[src/rtl/alu_pipe_pkg.sv]
// -----------------------------------------------------------------------------
// alu_pipe_pkg
//   Shared definitions for the pipelined signed ALU: the 3-bit opcode encoding
//   used by the RTL and by any reference model or stimulus generator.
// -----------------------------------------------------------------------------
package alu_pipe_pkg;

    typedef enum logic [2:0] {
        ADD      = 3'd0,
        SUB      = 3'd1,
        INV_A    = 3'd2,
        RED_OR_B = 3'd3,
        AND      = 3'd4,
        OR       = 3'd5,
        XOR      = 3'd6,
        LT       = 3'd7
    } opcode_t;

endpackage : alu_pipe_pkg

[src/rtl/alu_pipe_core.sv]
// -----------------------------------------------------------------------------
// alu_pipe_core
//   Purely combinational W-bit signed ALU datapath. Produces a W+1-bit result
//   and zero/negative/overflow flags.
//   Optional feature macro: ALU_SAT_EN (adds the sat input; ADD/SUB clamp to
//   the W-bit signed range when sat=1).
// Ports
//   opcode  in   3    operation select (alu_pipe_pkg::opcode_t)
//   a, b    in   W    signed operands
//   sat     in   1    saturate ADD/SUB (only with ALU_SAT_EN)
//   c       out  W+1  signed result
//   z, n, v out  1    zero, negative (c[W]), ADD/SUB signed overflow
// -----------------------------------------------------------------------------
module alu_pipe_core
    import alu_pipe_pkg::*;
#(
    parameter int W = 4
) (
    input  opcode_t        opcode,
    input  logic [W-1:0]   a,
    input  logic [W-1:0]   b,
`ifdef ALU_SAT_EN
    input  logic           sat,
`endif
    output logic [W:0]     c,
    output logic           z,
    output logic           n,
    output logic           v
);

    logic           sat_s;
    logic [W:0]     a_x_s;
    logic [W:0]     b_x_s;
    logic [W:0]     sum_s;
    logic [W:0]     dif_s;
    logic [W:0]     pos_max_s;
    logic [W:0]     neg_min_s;
    logic           ovf_add_s;
    logic           ovf_sub_s;
    logic [W:0]     res_s;
    logic           v_s;

`ifdef ALU_SAT_EN
    assign sat_s = sat;
`else
    assign sat_s = 1'b0;
`endif

    // Sign-extended arithmetic; a W+1-bit sum never wraps, so overflow of the
    // W-bit range shows up as the top two bits disagreeing.
    always_comb begin
        a_x_s     = {a[W-1], a};
        b_x_s     = {b[W-1], b};
        sum_s     = a_x_s + b_x_s;
        dif_s     = a_x_s - b_x_s;
        ovf_add_s = sum_s[W] ^ sum_s[W-1];
        ovf_sub_s = dif_s[W] ^ dif_s[W-1];
        pos_max_s = {2'b00, {(W-1){1'b1}}};
        neg_min_s = {2'b11, {(W-1){1'b0}}};
    end

    // Opcode decode; saturation direction follows the sign of the true result.
    always_comb begin
        res_s = {(W+1){1'b0}};
        v_s   = 1'b0;
        case (opcode)
            ADD: begin
                v_s = ovf_add_s;
                if (sat_s && ovf_add_s) begin
                    res_s = sum_s[W] ? neg_min_s : pos_max_s;
                end else begin
                    res_s = sum_s;
                end
            end
            SUB: begin
                v_s = ovf_sub_s;
                if (sat_s && ovf_sub_s) begin
                    res_s = dif_s[W] ? neg_min_s : pos_max_s;
                end else begin
                    res_s = dif_s;
                end
            end
            INV_A:    res_s = ~a_x_s;
            RED_OR_B: res_s = {{W{1'b0}}, |b};
            AND:      res_s = a_x_s & b_x_s;
            OR:       res_s = a_x_s | b_x_s;
            XOR:      res_s = a_x_s ^ b_x_s;
            LT:       res_s = {{W{1'b0}}, ($signed(a) < $signed(b))};
            default: begin
                res_s = {(W+1){1'b0}};
                v_s   = 1'b0;
            end
        endcase
    end

    // Flags derived from the final (possibly clamped) result.
    always_comb begin
        c = res_s;
        z = (res_s == {(W+1){1'b0}});
        n = res_s[W];
        v = v_s;
    end

endmodule : alu_pipe_core

[src/rtl/alu_pipe_w.sv]
// -----------------------------------------------------------------------------
// alu_pipe_w
//   Two-stage pipelined signed ALU with valid/ready handshakes on both sides.
//   S1 registers the transaction, S2 registers the computed result and flags.
//   Latency 2 cycles, throughput 1 per cycle, order preserved under stalls.
//   Optional feature macro: ALU_SAT_EN (adds sat_mode, captured with the
//   transaction, saturating ADD/SUB).
// Ports
//   clk        in   1    rising-edge clock
//   reset      in   1    asynchronous active-low reset
//   in_valid   in   1    operand transaction valid
//   in_ready   out  1    transaction accepted this cycle if in_valid
//   opcode     in   3    alu_pipe_pkg::opcode_t
//   A, B       in   W    signed operands
//   sat_mode   in   1    saturate ADD/SUB (only with ALU_SAT_EN)
//   out_valid  out  1    result valid (held until out_ready)
//   out_ready  in   1    consumer takes the result this cycle
//   C          out  W+1  signed result
//   flag_z/n/v out  1    zero, negative, ADD/SUB overflow
// -----------------------------------------------------------------------------
module alu_pipe_w
    import alu_pipe_pkg::*;
#(
    parameter int W = 4
) (
    input  logic           clk,
    input  logic           reset,
    input  logic           in_valid,
    output logic           in_ready,
    input  opcode_t        opcode,
    input  logic [W-1:0]   A,
    input  logic [W-1:0]   B,
`ifdef ALU_SAT_EN
    input  logic           sat_mode,
`endif
    output logic           out_valid,
    input  logic           out_ready,
    output logic [W:0]     C,
    output logic           flag_z,
    output logic           flag_n,
    output logic           flag_v
);

    logic           s1_valid_r;
    opcode_t        s1_op_r;
    logic [W-1:0]   s1_a_r;
    logic [W-1:0]   s1_b_r;
`ifdef ALU_SAT_EN
    logic           s1_sat_r;
`endif
    logic           s2_ready_s;
    logic           in_fire_s;
    logic [W:0]     core_c_s;
    logic           core_z_s;
    logic           core_n_s;
    logic           core_v_s;

    // Backpressure chain: S2 frees up when empty or being drained, S1 when
    // empty or able to move into S2.
    always_comb begin
        s2_ready_s = !out_valid || out_ready;
        in_ready   = !s1_valid_r || s2_ready_s;
        in_fire_s  = in_valid && in_ready;
    end

    // Stage 1: capture the transaction; drop valid once it has moved on.
    always_ff @(posedge clk or negedge reset) begin
        if (!reset) begin
            s1_valid_r <= 1'b0;
            s1_op_r    <= ADD;
            s1_a_r     <= {W{1'b0}};
            s1_b_r     <= {W{1'b0}};
`ifdef ALU_SAT_EN
            s1_sat_r   <= 1'b0;
`endif
        end else if (in_fire_s) begin
            s1_valid_r <= 1'b1;
            s1_op_r    <= opcode;
            s1_a_r     <= A;
            s1_b_r     <= B;
`ifdef ALU_SAT_EN
            s1_sat_r   <= sat_mode;
`endif
        end else if (s2_ready_s) begin
            s1_valid_r <= 1'b0;
        end else begin
            s1_valid_r <= s1_valid_r;
        end
    end

    alu_pipe_core #(
        .W      (W)
    ) u_core (
        .opcode (s1_op_r),
        .a      (s1_a_r),
        .b      (s1_b_r),
`ifdef ALU_SAT_EN
        .sat    (s1_sat_r),
`endif
        .c      (core_c_s),
        .z      (core_z_s),
        .n      (core_n_s),
        .v      (core_v_s)
    );

    // Stage 2: register result and flags; everything holds while stalled.
    always_ff @(posedge clk or negedge reset) begin
        if (!reset) begin
            out_valid <= 1'b0;
            C         <= {(W+1){1'b0}};
            flag_z    <= 1'b0;
            flag_n    <= 1'b0;
            flag_v    <= 1'b0;
        end else if (s2_ready_s) begin
            out_valid <= s1_valid_r;
            if (s1_valid_r) begin
                C      <= core_c_s;
                flag_z <= core_z_s;
                flag_n <= core_n_s;
                flag_v <= core_v_s;
            end else begin
                C      <= C;
                flag_z <= flag_z;
                flag_n <= flag_n;
                flag_v <= flag_v;
            end
        end else begin
            out_valid <= out_valid;
        end
    end

endmodule : alu_pipe_w
[config.mk]
export PLATFORM = asap7
export DESIGN_NAME = alu_pipe_w
export DESIGN_NICKNAME = d
export VERILOG_FILES = /design/src/rtl/alu_pipe_pkg.sv /design/src/rtl/alu_pipe_core.sv /design/src/rtl/alu_pipe_w.sv
export SDC_FILE = /design/constraint.sdc
export NUM_CORES = 1
export LEC_CHECK = 0
export ABC_CLOCK_PERIOD_IN_PS = 720
export BUFFER_PORTS_ARGS = -buffer_cell BUFx2_ASAP7_75t_R
export CAP_MARGIN = 20
export CORE_MARGIN = 1
export CORE_UTILIZATION = 43
export CORNER = WC
export DETAILED_ROUTE_END_ITERATION = 8
export HOLD_SLACK_MARGIN = 5.0
export PLACE_DENSITY = 0.63
export SYNTH_ARGS = -nofsm -noshare
export SYNTH_HDL_FRONTEND = slang
export SYNTH_HIERARCHICAL = 1
export SYNTH_MINIMUM_KEEP_SIZE = 0
export SYNTH_SLANG_ARGS = --single-unit
[constraint.sdc]
# times in ps, capacitances in fF
create_clock -name clk -period 720 [get_ports clk]
set_clock_uncertainty 15 [all_clocks]
set_input_delay 180 -clock clk [delete_from_list [all_inputs] [get_ports clk]]
set_output_delay 180 -clock clk [all_outputs]
set_load 2 [all_outputs]
==> summary.md, run 1 <==
| Metric | Value |
|---|---|
| Wire length per cell | 1.41 microns |
| Period utilization | 89.9% |
| Compound-gate portion of the synthesized area | 22.5% |
| Most common cell in the synthesized netlist | INVx1 |
| Post-CTS Setup Inserts | 0 |
| Fill cell total of the finished layout | 278 |
| Top-area cell type share of the netlist area | 36.3% |
| Max stage delay on crit path | 111 ps |
| Pre-CTS WS | 78.6 ps |
| Sequential fraction of the synthesis area | 36.3% |
| VDD IR max | 0.000870 V |
| Syn Area/Cell | 0.131 sq um |
| Final Power | 0.0997 mW |
| DRC violations left | 0 |
| Post-synthesis register bit count | 21 |
| Critical path class | flip-flop to flip-flop |
| Worst R2R End | flag_z |
| Synth Flop Type | DFFASRHQNx1 |
| Setup WS post-layout | 73.1 ps |
| Netlist cell types | 34 |
| Core area | 49.7 sq um |
| RR Startpoint | s1_a_r[1] |
| P_leak | 209 nW |
| Cts repair resizes | 0 |
| First-pass DRT Iterations | 2 |
| Crit path time final | 647 ps |
| Worst hold path type | flip-flop to flip-flop |
| DR vias/cell | 5.72 |
| Synthesized cell area | 21.9 sq um |
| DRT Wirelength | 364 microns |
| WP buf/inv | 2 |
| Crit Path Max Fanout | 5 |
| Pin count of the biggest net entering global routing | 23 |
| Initial DRC count | 30 |
| Die W | 9.14 microns |
| Simple-Gate Fraction of Synth Area | 17.8% |
| CTS Buf Count | 3 |
| Hold Crit Depth | 2 |
| Detailed placer's ending HPWL | 287 microns |
| PortBufs | 24 |
| Largest cells by area after synthesis | DFFASRHQNx1, INVx1, NOR2x1, OR3x1, FAx1 |
| Dpl cells | 255 |
| Rel. slew slack | 50.3% |
| Worst Hold Launch | C[0] |
| Largest area contributor in the netlist | DFFASRHQNx1 |
| Arrival time worst endpoint | 686 ps |
| Clock root buffer | BUFx2 |
| Worst path required time | 759 ps |
| Final net count | 228 |
| Final Hold Fails | 0 |
| Slowest CP cell | DFFASRHQNx1 |
| Asr flop ratio synth | 100% |
| Max Transition Viols Final | 0 |
| Diodes inserted | 0 |
| Path depth of the worst reg2reg path | 11 |
| Crit-path cells | INVx1 > INVx1 > MAJx2 > MAJx2 > FAx1 > OAI21x1 > AOI21x1 > AOI22x1 > AND4x2 > OR3x1 > OA21x2 |
| Main combinational cell family by area after synthesis | compound AO/OA/AOI/OAI gates |
| CTS tree | done |
| Synth Instances | 168 |
| Max Freq | 1.55 GHz |
| Io pins | 25 |
| Post-synthesis adder-cell area fraction | 7.04% |
| Finish-stage setup viols | 0 |
| RSZ-0062 raised after global routing | false |
| Final cell count without fillers | 259 |
| Setup crit end kind | flip-flop |
| Num rows | 26 |
| CTS Hold Bufs | 0 |
| Max Buffers Root-to-Sink | 2 |
| Max-cap violations | 0 |
| CTS Sinks | 21 |
| Grt ovf | 0 |
| Area delta synth->final | 15.2% |
| Hold Path End | C[0] |
| Top cells by count, synth | INVx1, DFFASRHQNx1, NOR2x1, OR3x1, AND2x2 |
| Clock Latency Late Sink | 72 ps |
| Final GP Congestion | 0.498 |
| Setup_tns | 0 ps |
| Ratio of cells with drive above 1 in the final layout | 37.2% |
| Vias | 1481 |
| Worst slew pin tran | 159 ps |
| R2r setup slk | 73 ps |
| Worst-path clk slew | 61 ps |
| Post-DRT Antenna Nets | 0 |
| Outcome | finished clean |
| Die area | 83.6 sq um |
| Initial Util | 44.2% |
| Die Y | 9.14 microns |
| Delay-heaviest family, CP | adder cells |
| First-pass GRT wire length | 628 microns |
| GR Util All Layers | 5.64% |
| H-tree Lvls | 1 |
| Xor and xnor area share after synthesis | 3.65% |
| Power Dens Cells | 3940 mW/mm^2 |
| Element type at the critical path start | flip-flop |
| Vias in the first global route | 1419 |
| Synth warn | 33 |
[worst reg2reg max path: cells and delay by family, from the launching register on]
family / cells / stage delay [ps]
adder cells (fa/ha/maj): 3 / 203
AO/OA/AOI/OAI: 4 / 118
flip-flops: 1 / 111
buffers and inverters: 2 / 104
AND/OR/NAND/NOR: 2 / 79
[cells by family after synthesis]
kind of cell             count (synthesis)
AND/OR/NAND/NOR                         44
AO/OA/AOI/OAI                           42
other                                    1
adder cells (fa/ha/maj)                  9
XOR/XNOR                                 5
flip-flops                              21
buffers and inverters                   46
[how the worst max path moves through the flow]
stage	from	endpoint	slack, ps	cells past startpoint
after floorplan	s1_a_r[1]	flag_z	112	12
after global placement	s1_a_r[1]	flag_z	84	12
after detailed placement	s1_a_r[1]	flag_z	79	11
after CTS	s1_a_r[1]	flag_z	74	11
after global routing	s1_a_r[1]	flag_z	55	11
final	s1_a_r[1]	flag_z	73	11
[per-stage QoR]
step | util, % | hold WS, ps | instance area (sq um)
global route | 50.9 | 91.3 | 25.3
CTS | 50.9 | 89.5 | 25.3
global placement | 50.3 | 91.2 | 25.0
detailed placement | 50.3 | 90.5 | 25.0
finish | 50.9 | 89.3 | 25.3
floorplan | - | 93.5 | 22.8
[cell usage in the layout (no fill, tap or decap), drive strengths merged, types with 5 or more instances in the layout]
cell type and instances:
TIEHI 21, DFFASRHQN 21, AO21 15, AND2 11
FA 5, OR3 12, NOR2 16, BUF 28
OA21 10, INV 37
[cell type report]
| class | count | area, sq um | share of cell area [%] |
|---|---|---|---|
| inverter | 37 | 1.66 | 6.57 |
| multi-input combinational | 100 | 11.2 | 44.2 |
| clock buffer | 4 | 0.292 | 1.15 |
| tie | 21 | 0.919 | 3.63 |
| tap | 52 | 1.52 | 6.00 |
| sequential | 21 | 7.96 | 31.5 |
| timing repair buffer | 24 | 1.75 | 6.92 |
[flip-flops by register name, indices dropped and copies added, names as in the netlist]
register / flops
s1_a_r: 4
out_valid: 1
flag_n: 1
C: 5
s1_op_r: 3
flag_v: 1
s1_valid_r: 1
s1_b_r: 4
flag_z: 1
[layer usage]
| metal | wire length, microns | vias to the layer above | track usage [%] | share of wire, % |
|---|---|---|---|---|
| M7 | 0 | - | 0 | 0 |
| M6 | 0 | 0 | 0 | 0 |
| M5 | 9 | 0 | 1.55 | 2.5 |
| M4 | 21 | 13 | 1.87 | 5.8 |
| M3 | 188 | 52 | 11.5 | 52 |
| M2 | 145 | 829 | 12.4 | 40 |
| M1 | - | 587 | - | - |
[report_power, final]
part / internal, mW / switching (mW)
sequential: 0.0305 / 0.00272
combinational: 0.0269 / 0.0263
clock: 0.00442 / 0.00865
total: 0.0618 / 0.0377
(Power assumes the default switching activity.)
==> run 2: changes to the inputs <==
ABC_AREA = 1   (was not set)
GPL_TIMING_DRIVEN = 0   (was not set)
==> run 2 against run 1 <==
Net effect: combinational power increased by 33%; sequential share of layout area fell by 6.6 points; maximum frequency up 7.4%; count of clock-buffer cells in the layout is 1 lower; cell area is 27% higher; area after synthesis grew 25%; power rose by 17%; clock power rose by 3%; core utilization up 0.60 points; critical path type unchanged.
==> summary.md, run 2 <==
| Metric | Value |
|---|---|
| First-pass GRT wire length | 711 microns (+13%) |
| Pin count of the biggest net entering global routing | 22 (-4.3%) |
| Worst-path clk slew | 66 ps (+5 ps) |
| Die area | 99.6 sq um (+19%) |
| P_leak | 281 nW (+35%) |
| Rel. slew slack | 55.4% (+5.1 points) |
| Post-DRT Antenna Nets | 0 (unchanged) |
| Diodes inserted | 0 (unchanged) |
| Fill cell total of the finished layout | 370 (+33%) |
| Simple-Gate Fraction of Synth Area | 29.1% (+11 points) |
| Power Dens Cells | 3630 mW/mm^2 (-8.0%) |
| Most common cell after layout, fill and taps aside | INVx1 |
| Syn Area/Cell | 0.125 sq um (-4.2%) |
| Die W | 9.98 microns (+9.2%) |
| P_sw | 0.0532 mW (+41%) |
| Xor and xnor area share after synthesis | 3.03% (-0.62 points) |
| Setup crit end kind | flip-flop |
| Combinational share of power | 60.9% (+7.4 points) |
| Sequential power share | 27.5% (-5.9 points) |
| Netlist cell types | 34 (unchanged) |
| Synth Flop Type | DFFASRHQNx1 |
| Most used cell along the critical path | INVx1 |
| Element type at the critical path start | flip-flop |
| Final net count | 288 (+26%) |
| Setup WS post-layout | 118 ps (+44.5 ps) |
| Vias | 1691 (+14%) |
| Num rows | 29 (+12%) |
| Compound-gate portion of the synthesized area | 19.7% (-2.8 points) |
| Cell internal pwr | 0.0628 mW (+1.6%) |
| Detailed placer's ending HPWL | 344 microns (+20%) |
| Synth Instances | 219 (+30%) |
| Critical path class | flip-flop to flip-flop |
| Largest area contributor in the netlist | DFFASRHQNx1 |
| Slowest CP cell | FAx1 |
| Sw Ratio | 45.7% (+7.9 points) |
| PortBufs | 24 (unchanged) |
| Worst slew pin tran | 143 ps (-16.3 ps) |
| CTS Sinks | 21 (unchanged) |
| Wire length per cell | 1.22 microns (-14%) |
| Finish-stage setup viols | 0 (unchanged) |
| Asr flop ratio synth | 100% (unchanged) |
| Area delta synth->final | 16.9% |
| Max stage delay on crit path | 115 ps (+4 ps) |
| Core area | 62.2 sq um (+25%) |
| Pre-CTS WS | 128 ps (+49.8 ps) |
| GR Util All Layers | 5.55% (-0.084 points) |
| DRT Wirelength | 395 microns (+8.5%) |
| Final Power | 0.116 mW (+17%) |
| Most common cell in the synthesized netlist | INVx1 |
| Die Y | 9.98 microns (+9.2%) |
| Top-area cell type share of the netlist area | 29.1% (-7.2 points) |
| Setup_tns | 0 ps (unchanged) |
| Clock power frac | 11.6% (-1.5 points) |
| Period utilization | 83.7% (-6.2 points) |
| Max Buffers Root-to-Sink | 2 (unchanged) |
| Max Transition Viols Final | 0 (unchanged) |
| Post-synthesis register bit count | 21 (unchanged) |
| Initial Util | 44.1% (-0.11 points) |
| Largest register FFs | 5 (unchanged) |
| Grt ovf | 0 (unchanged) |
| DR vias/cell | 5.20 (-9.0%) |
| Crit Path Max Fanout | 5 (unchanged) |
| Worst path required time | 752 ps (-7 ps) |
| RSZ-0062 raised after global routing | false |
| DRC violations left | 0 (unchanged) |
| Max Freq | 1.66 GHz (+7.4%) |
| Final GP Congestion | 0.495 (-0.56%) |
| Initial DRC count | 21 (-30%) |
| Synth warn | 33 (unchanged) |
| H-tree Lvls | 1 (unchanged) |
| Post-synthesis adder-cell area fraction | 4.68% (-2.4 points) |
| Vias in the first global route | 1666 (+17%) |
| Final Hold Fails | 0 (unchanged) |
| Clock Latency Late Sink | 74 ps (+2 ps) |
| Outcome | finished clean |
| Main combinational cell family by area after synthesis | simple AND/OR/NAND/NOR gates |
| CTS Hold Bufs | 0 (unchanged) |
| Ratio of cells with drive above 1 in the final layout | 26.2% (-11 points) |
| Most frequent cells in the layout | INVx1, NAND2x1, OAI21x1 |
| Top cells by count, synth | INVx1, NAND2x1, OAI21x1, DFFASRHQNx1, NOR2x1 |
| Synthesized cell area | 27.4 sq um (+25%) |
| Worst hold path type | flip-flop to flip-flop |
| Top register by number of flip-flops | C |
| Io pins | 25 (unchanged) |
| First-pass DRT Iterations | 2 (unchanged) |
| Sequential fraction of the synthesis area | 29.1% (-7.2 points) |
| Crit-path cells | INVx1 > INVx1 > MAJx2 > MAJx2 > FAx1 > XNOR2x2 > AO32x1 > BUFx2 > INVx1 > OAI21x1 |
| VDD IR max | 0.000861 V (-1.1%) |
| CTS tree | done |
| Clock root buffer | BUFx2 |
| Post-CTS Setup Inserts | 0 (unchanged) |
| Crit path time final | 602 ps (-44.5 ps) |
| Cts repair resizes | 0 (unchanged) |
| Largest cells by area after synthesis | DFFASRHQNx1, OAI21x1, NAND2x1, INVx1, NOR2x1 |
| Largest regs | C (5), s1_a_r (4), s1_b_r (4) |
| Arrival time worst endpoint | 635 ps (-52 ps) |
| Max-cap violations | 0 (unchanged) |
| CTS Buf Count | 3 (unchanged) |
run 2: cell types whose count changed in the layout (fill, tap and decap cells not counted), moves of 9 or more:
cell / before / now
AO21x2: 9 / 0
INVx1: 34 / 45
NAND2x1: 0 / 35
OA21x2: 10 / 0
OAI21x1: 3 / 34
OR3x1: 12 / 0
run 2: power groups by stage:
stage | clock network [mW] | registers (mW) | logic (mW)
5_1_grt | 0.0148 | 0.0323 | 0.0755
6_report | 0.0135 | 0.0319 | 0.0708
2_1_floorplan | 0 | 0.0326 | 0.0613
3_3_place_gp | 0 | 0.0327 | 0.0711
3_5_place_dp | 0 | 0.0327 | 0.0716
4_1_cts | 0.0139 | 0.0320 | 0.0717
run 2: cell families after synthesis:
family / count (synthesis)
buf+inv: 63
compound gates: 46
other cells: 1
flops: 21
simple gates: 76
fa+ha+maj: 7
xor+xnor: 5
run 2: critical path, delay by kind of cell, from the launching register on:
| kind | cells | cell delay (ps) |
|---|---|---|
| fa+ha+maj | 3 | 211 |
| xor+xnor | 1 | 55 |
| compound gates | 2 | 53 |
| buf+inv | 4 | 141 |
| flops | 1 | 99 |
run 2: layout make-up:
| cell class | instances | area [sq um] | share of cell area, % |
|---|---|---|---|
| Tap cell | 58 | 1.69 | 5.28 |
| Sequential cell | 21 | 7.96 | 24.9 |
| Multi-Input combinational cell | 134 | 15.5 | 48.3 |
| Clock inverter | 1 | 0.0875 | 0.273 |
| Tie cell | 21 | 0.919 | 2.87 |
| Clock buffer | 3 | 0.219 | 0.683 |
| Inverter | 52 | 2.51 | 7.83 |
| Buffer | 11 | 1.41 | 4.42 |
| Timing Repair Buffer | 24 | 1.75 | 5.46 |
run 2: worst paths after layout:
kind                                start         to  slack (ps)  cells past startpoint
worst max register to register  s1_a_r[1]     flag_v         118                     10
worst min-delay path               flag_n     flag_n          77                      3
max in group asynchronous           reset     flag_v         551                      1
min in group asynchronous           reset  s1_b_r[2]          99                      1
worst min register to register     flag_n     flag_n          77                      3
worst max-delay path            s1_a_r[1]     flag_v         118                     10
run 2: stage by stage:
stage	utilization [%]	instance area (sq um)	instances	hold slack (ps)
floorplan	-	28.3	239	79.2
global placement	51.0	31.7	321	79.0
detailed placement	51.0	31.7	321	79.9
CTS	51.5	32.0	325	77.9
global route	51.5	32.0	325	81.8
finish	51.5	32.0	325	76.6
run 2: routing by layer:
layer  wire [microns]  part of all wire [%]  global-route usage [%]
M7                  0                     0                       0
M6                  0                     0                       0
M5                 16                   4.1                    2.23
M4                 29                   7.3                    1.73
M3                194                    49                    10.7
M2                154                    39                    12.4
==> run 3: changes to the inputs <==
ABC_CLOCK_PERIOD_IN_PS = 605   (was 720)
clock period = 605 ps   (was 720 ps; I/O delays follow)
==> run 3 against run 2 <==
Net effect: sequential share of layout area about the same; worst setup slack got worse by 90 ps; largest power group unchanged; routed wire length is the same; global-route usage unchanged; worst hold slack got worse by 6.7 ps; die area unchanged; first-iteration DRC count stayed put; core utilization increased by 0.094 points; count of clock-buffer cells in the layout unchanged; cell area rose by 0.18%; critical path depth unchanged; sequential cell count unchanged; critical endpoint unchanged.
==> summary.md, run 3 (same netlist as run 2, synthesis figures left out) <==
| Metric | Value |
|---|---|
| Outcome | finished clean |
| Worst slew pin tran | 143 ps (-0.0000153 ps) |
| Core Util, Final | 51.6% (+0.094 points) |
| Busiest layer in global routing | M2 |
| Arrival time worst endpoint | 610 ps (-25 ps) |
| Element type at the critical path start | flip-flop |
| RR Startpoint | s1_a_r[0] |
| Crit path from | s1_a_r[0] |
| Clock Latency Late Sink | 74 ps (about the same) |
| DR vias/cell | 5.20 (unchanged) |
| Most common cell after layout, fill and taps aside | INVx1 |
| Crit Path Max Fanout | 5 (unchanged) |
| Worst-path clk slew | 66 ps (about the same) |
| Power Dens Cells | 4320 mW/mm^2 (+19%) |
| Final Hold Fails | 0 (unchanged) |
| Top register by number of flip-flops | C |
| Area delta synth->final | 17.1% |
| Initial DRC count | 21 (unchanged) |
| Num rows | 29 (unchanged) |
| Final GP Congestion | 0.495 (unchanged) |
| CTS tree | done |
| Largest register FFs | 5 (unchanged) |
| Setup_tns | 0 ps (unchanged) |
| Pin count of the biggest net entering global routing | 22 (unchanged) |
| Finish-stage setup viols | 0 (unchanged) |
| Wire length per cell | 1.22 microns (unchanged) |
| Ratio of cells with drive above 1 in the final layout | 27.7% (+1.5 points) |
| P_leak | 282 nW (+0.53%) |
| Max stage delay on crit path | 115 ps (about the same) |
| Worst path required time | 637 ps (-115 ps) |
| R2r setup slk | 27 ps (-90 ps) |
| Crit path time final | 578 ps (-24.7 ps) |
| Max Transition Viols Final | 0 (unchanged) |
| Max Freq | 1.73 GHz (+4.3%) |
| Clock power frac | 11.6% (about the same) |
| Max Buffers Root-to-Sink | 2 (unchanged) |
| Largest regs | C (5), s1_a_r (4), s1_b_r (4) |
| M4 usage | 1.73% (unchanged) |
| Setup crit end kind | flip-flop |
| H-tree Lvls | 1 (unchanged) |
| VDD IR max | 0.00103 V (+20%) |
| Most frequent cells in the layout | INVx1, NAND2x1, OAI21x1 |
| Clock root buffer | BUFx2 |
| Vias | 1691 (unchanged) |
| Core area | 62.2 sq um (unchanged) |
| GR Util All Layers | 5.55% (unchanged) |
| Detailed placer's ending HPWL | 344 microns (unchanged) |
| Diodes inserted | 0 (unchanged) |
| Worst hold path type | input port to async pin |
| PortBufs | 24 (unchanged) |
| Critical path class | flip-flop to flip-flop |
| Die W | 9.98 microns (unchanged) |
| Max-cap violations | 0 (unchanged) |
| Crit-path cells | INVx1 > NOR2x1 > MAJx2 > MAJx2 > FAx1 > XNOR2x2 > AO32x1 > BUFx2 > INVx1 > OAI21x1 |
| DRT Wirelength | 395 microns (unchanged) |
| DRC violations left | 0 (unchanged) |
| Path depth of the worst reg2reg path | 10 (unchanged) |
| Sw Ratio | 45.8% (+0.076 points) |
| Worst R2R End | flag_v |
| Cell internal pwr | 0.0748 mW (+19%) |
| CTS Buf Count | 3 (unchanged) |
| Rel. slew slack | 55.4% (unchanged) |
| Io pins | 25 (unchanged) |
| Post-DRT Antenna Nets | 0 (unchanged) |
| Slowest CP cell | FAx1 |
| Critical Path Stages | 10 (unchanged) |
| Grt ovf | 0 (unchanged) |
| Period utilization | 95.5% (+12 points) |
| Sequential power share | 27.5% (about the same) |
| Die Y | 9.98 microns (unchanged) |
| Setup crit end | flag_v |
| WP buf/inv | 3 (-1) |
| Die area | 99.6 sq um (unchanged) |
| Delay-heaviest family, CP | adder cells |
| Final net count | 288 (unchanged) |
| RSZ-0062 raised after global routing | false |
| M2 Usage GRT | 12.4% (unchanged) |
| Combinational share of power | 60.9% (about the same) |
| GR Util M3 | 10.7% (unchanged) |
| Initial Util | 44.1% (unchanged) |
| CTS Sinks | 21 (unchanged) |
| First-pass DRT Iterations | 2 (unchanged) |
| P_sw | 0.0634 mW (+19%) |
| CTS Hold Bufs | 0 (unchanged) |
| First-pass GRT wire length | 711 microns (unchanged) |
| Vias in the first global route | 1666 (unchanged) |
[run 3: final cells by class]
| type | count | area, sq um |
|---|---|---|
| flip-flops and latches | 21 | 7.96 |
| clock buffers | 3 | 0.219 |
| inverters | 52 | 2.57 |
| tie cells | 21 | 0.919 |
| multi-input cells | 134 | 15.5 |
| fillers | 368 | 30.1 |
| plain buffers | 11 | 1.41 |
| repair buffers | 24 | 1.75 |
| well taps | 58 | 1.69 |
| clock inverters | 1 | 0.0875 |
[run 3: power by group through the flow]
stage	clock network, mW	logic, mW	registers, mW
final	0.0161	0.0843	0.0381
after global routing	0.0176	0.0899	0.0385
after CTS	0.0165	0.0853	0.0380
after detailed placement	0	0.0852	0.0389
after global placement	0	0.0846	0.0389
after floorplan	0	0.0730	0.0388
[run 3: worst reg2reg max path: cells and delay by family (launching register included)]
kind / cells / stage delay (ps)
flops: 1 / 99
compound gates: 2 / 53
simple gates: 1 / 40
buf+inv: 3 / 83
xor+xnor: 1 / 56
fa+ha+maj: 3 / 205
[run 3: what timing repair did]
action,in CTS,in global routing
endpoints found under the setup margin,0,2
setup buffers,0,0
endpoints found under the hold margin,0,0
gates resized for setup,0,4
[run 3: worst min-delay path by stage]
stage	start	endpoint	slack, ps	cells after the start
after global routing	reset	s1_b_r[2]	70	1
after global placement	C[0]	C[0]	79	3
final	reset	s1_b_r[2]	70	1
after floorplan	s1_a_r[2]	s1_a_r[2]	79	3
after detailed placement	C[2]	C[2]	80	3
after CTS	reset	s1_b_r[2]	70	1
[run 3: stage by stage]
| stage | hold slack, ps | cell area, sq um | worst slack, ps | cells | power (mW) |
|---|---|---|---|---|---|
| after global routing | 70.3 | 32.1 | 1.48 | 325 | 0.146 |
| after detailed placement | 79.9 | 31.7 | 13.4 | 321 | 0.124 |
| after CTS | 70.4 | 32.0 | 0.626 | 325 | 0.140 |
| after global placement | 79.0 | 31.7 | 16.1 | 321 | 0.123 |
| final | 69.9 | 32.1 | 27.2 | 325 | 0.138 |
| after floorplan | 79.2 | 28.3 | 45.4 | 239 | 0.112 |
[run 3: per-layer routing]
metal  wire (microns)  vias up
M6                  0        0
M4                 29       13
M5                 16        0
M2                154      903
M3                194       57
M1                  -      718
M7                  0        -
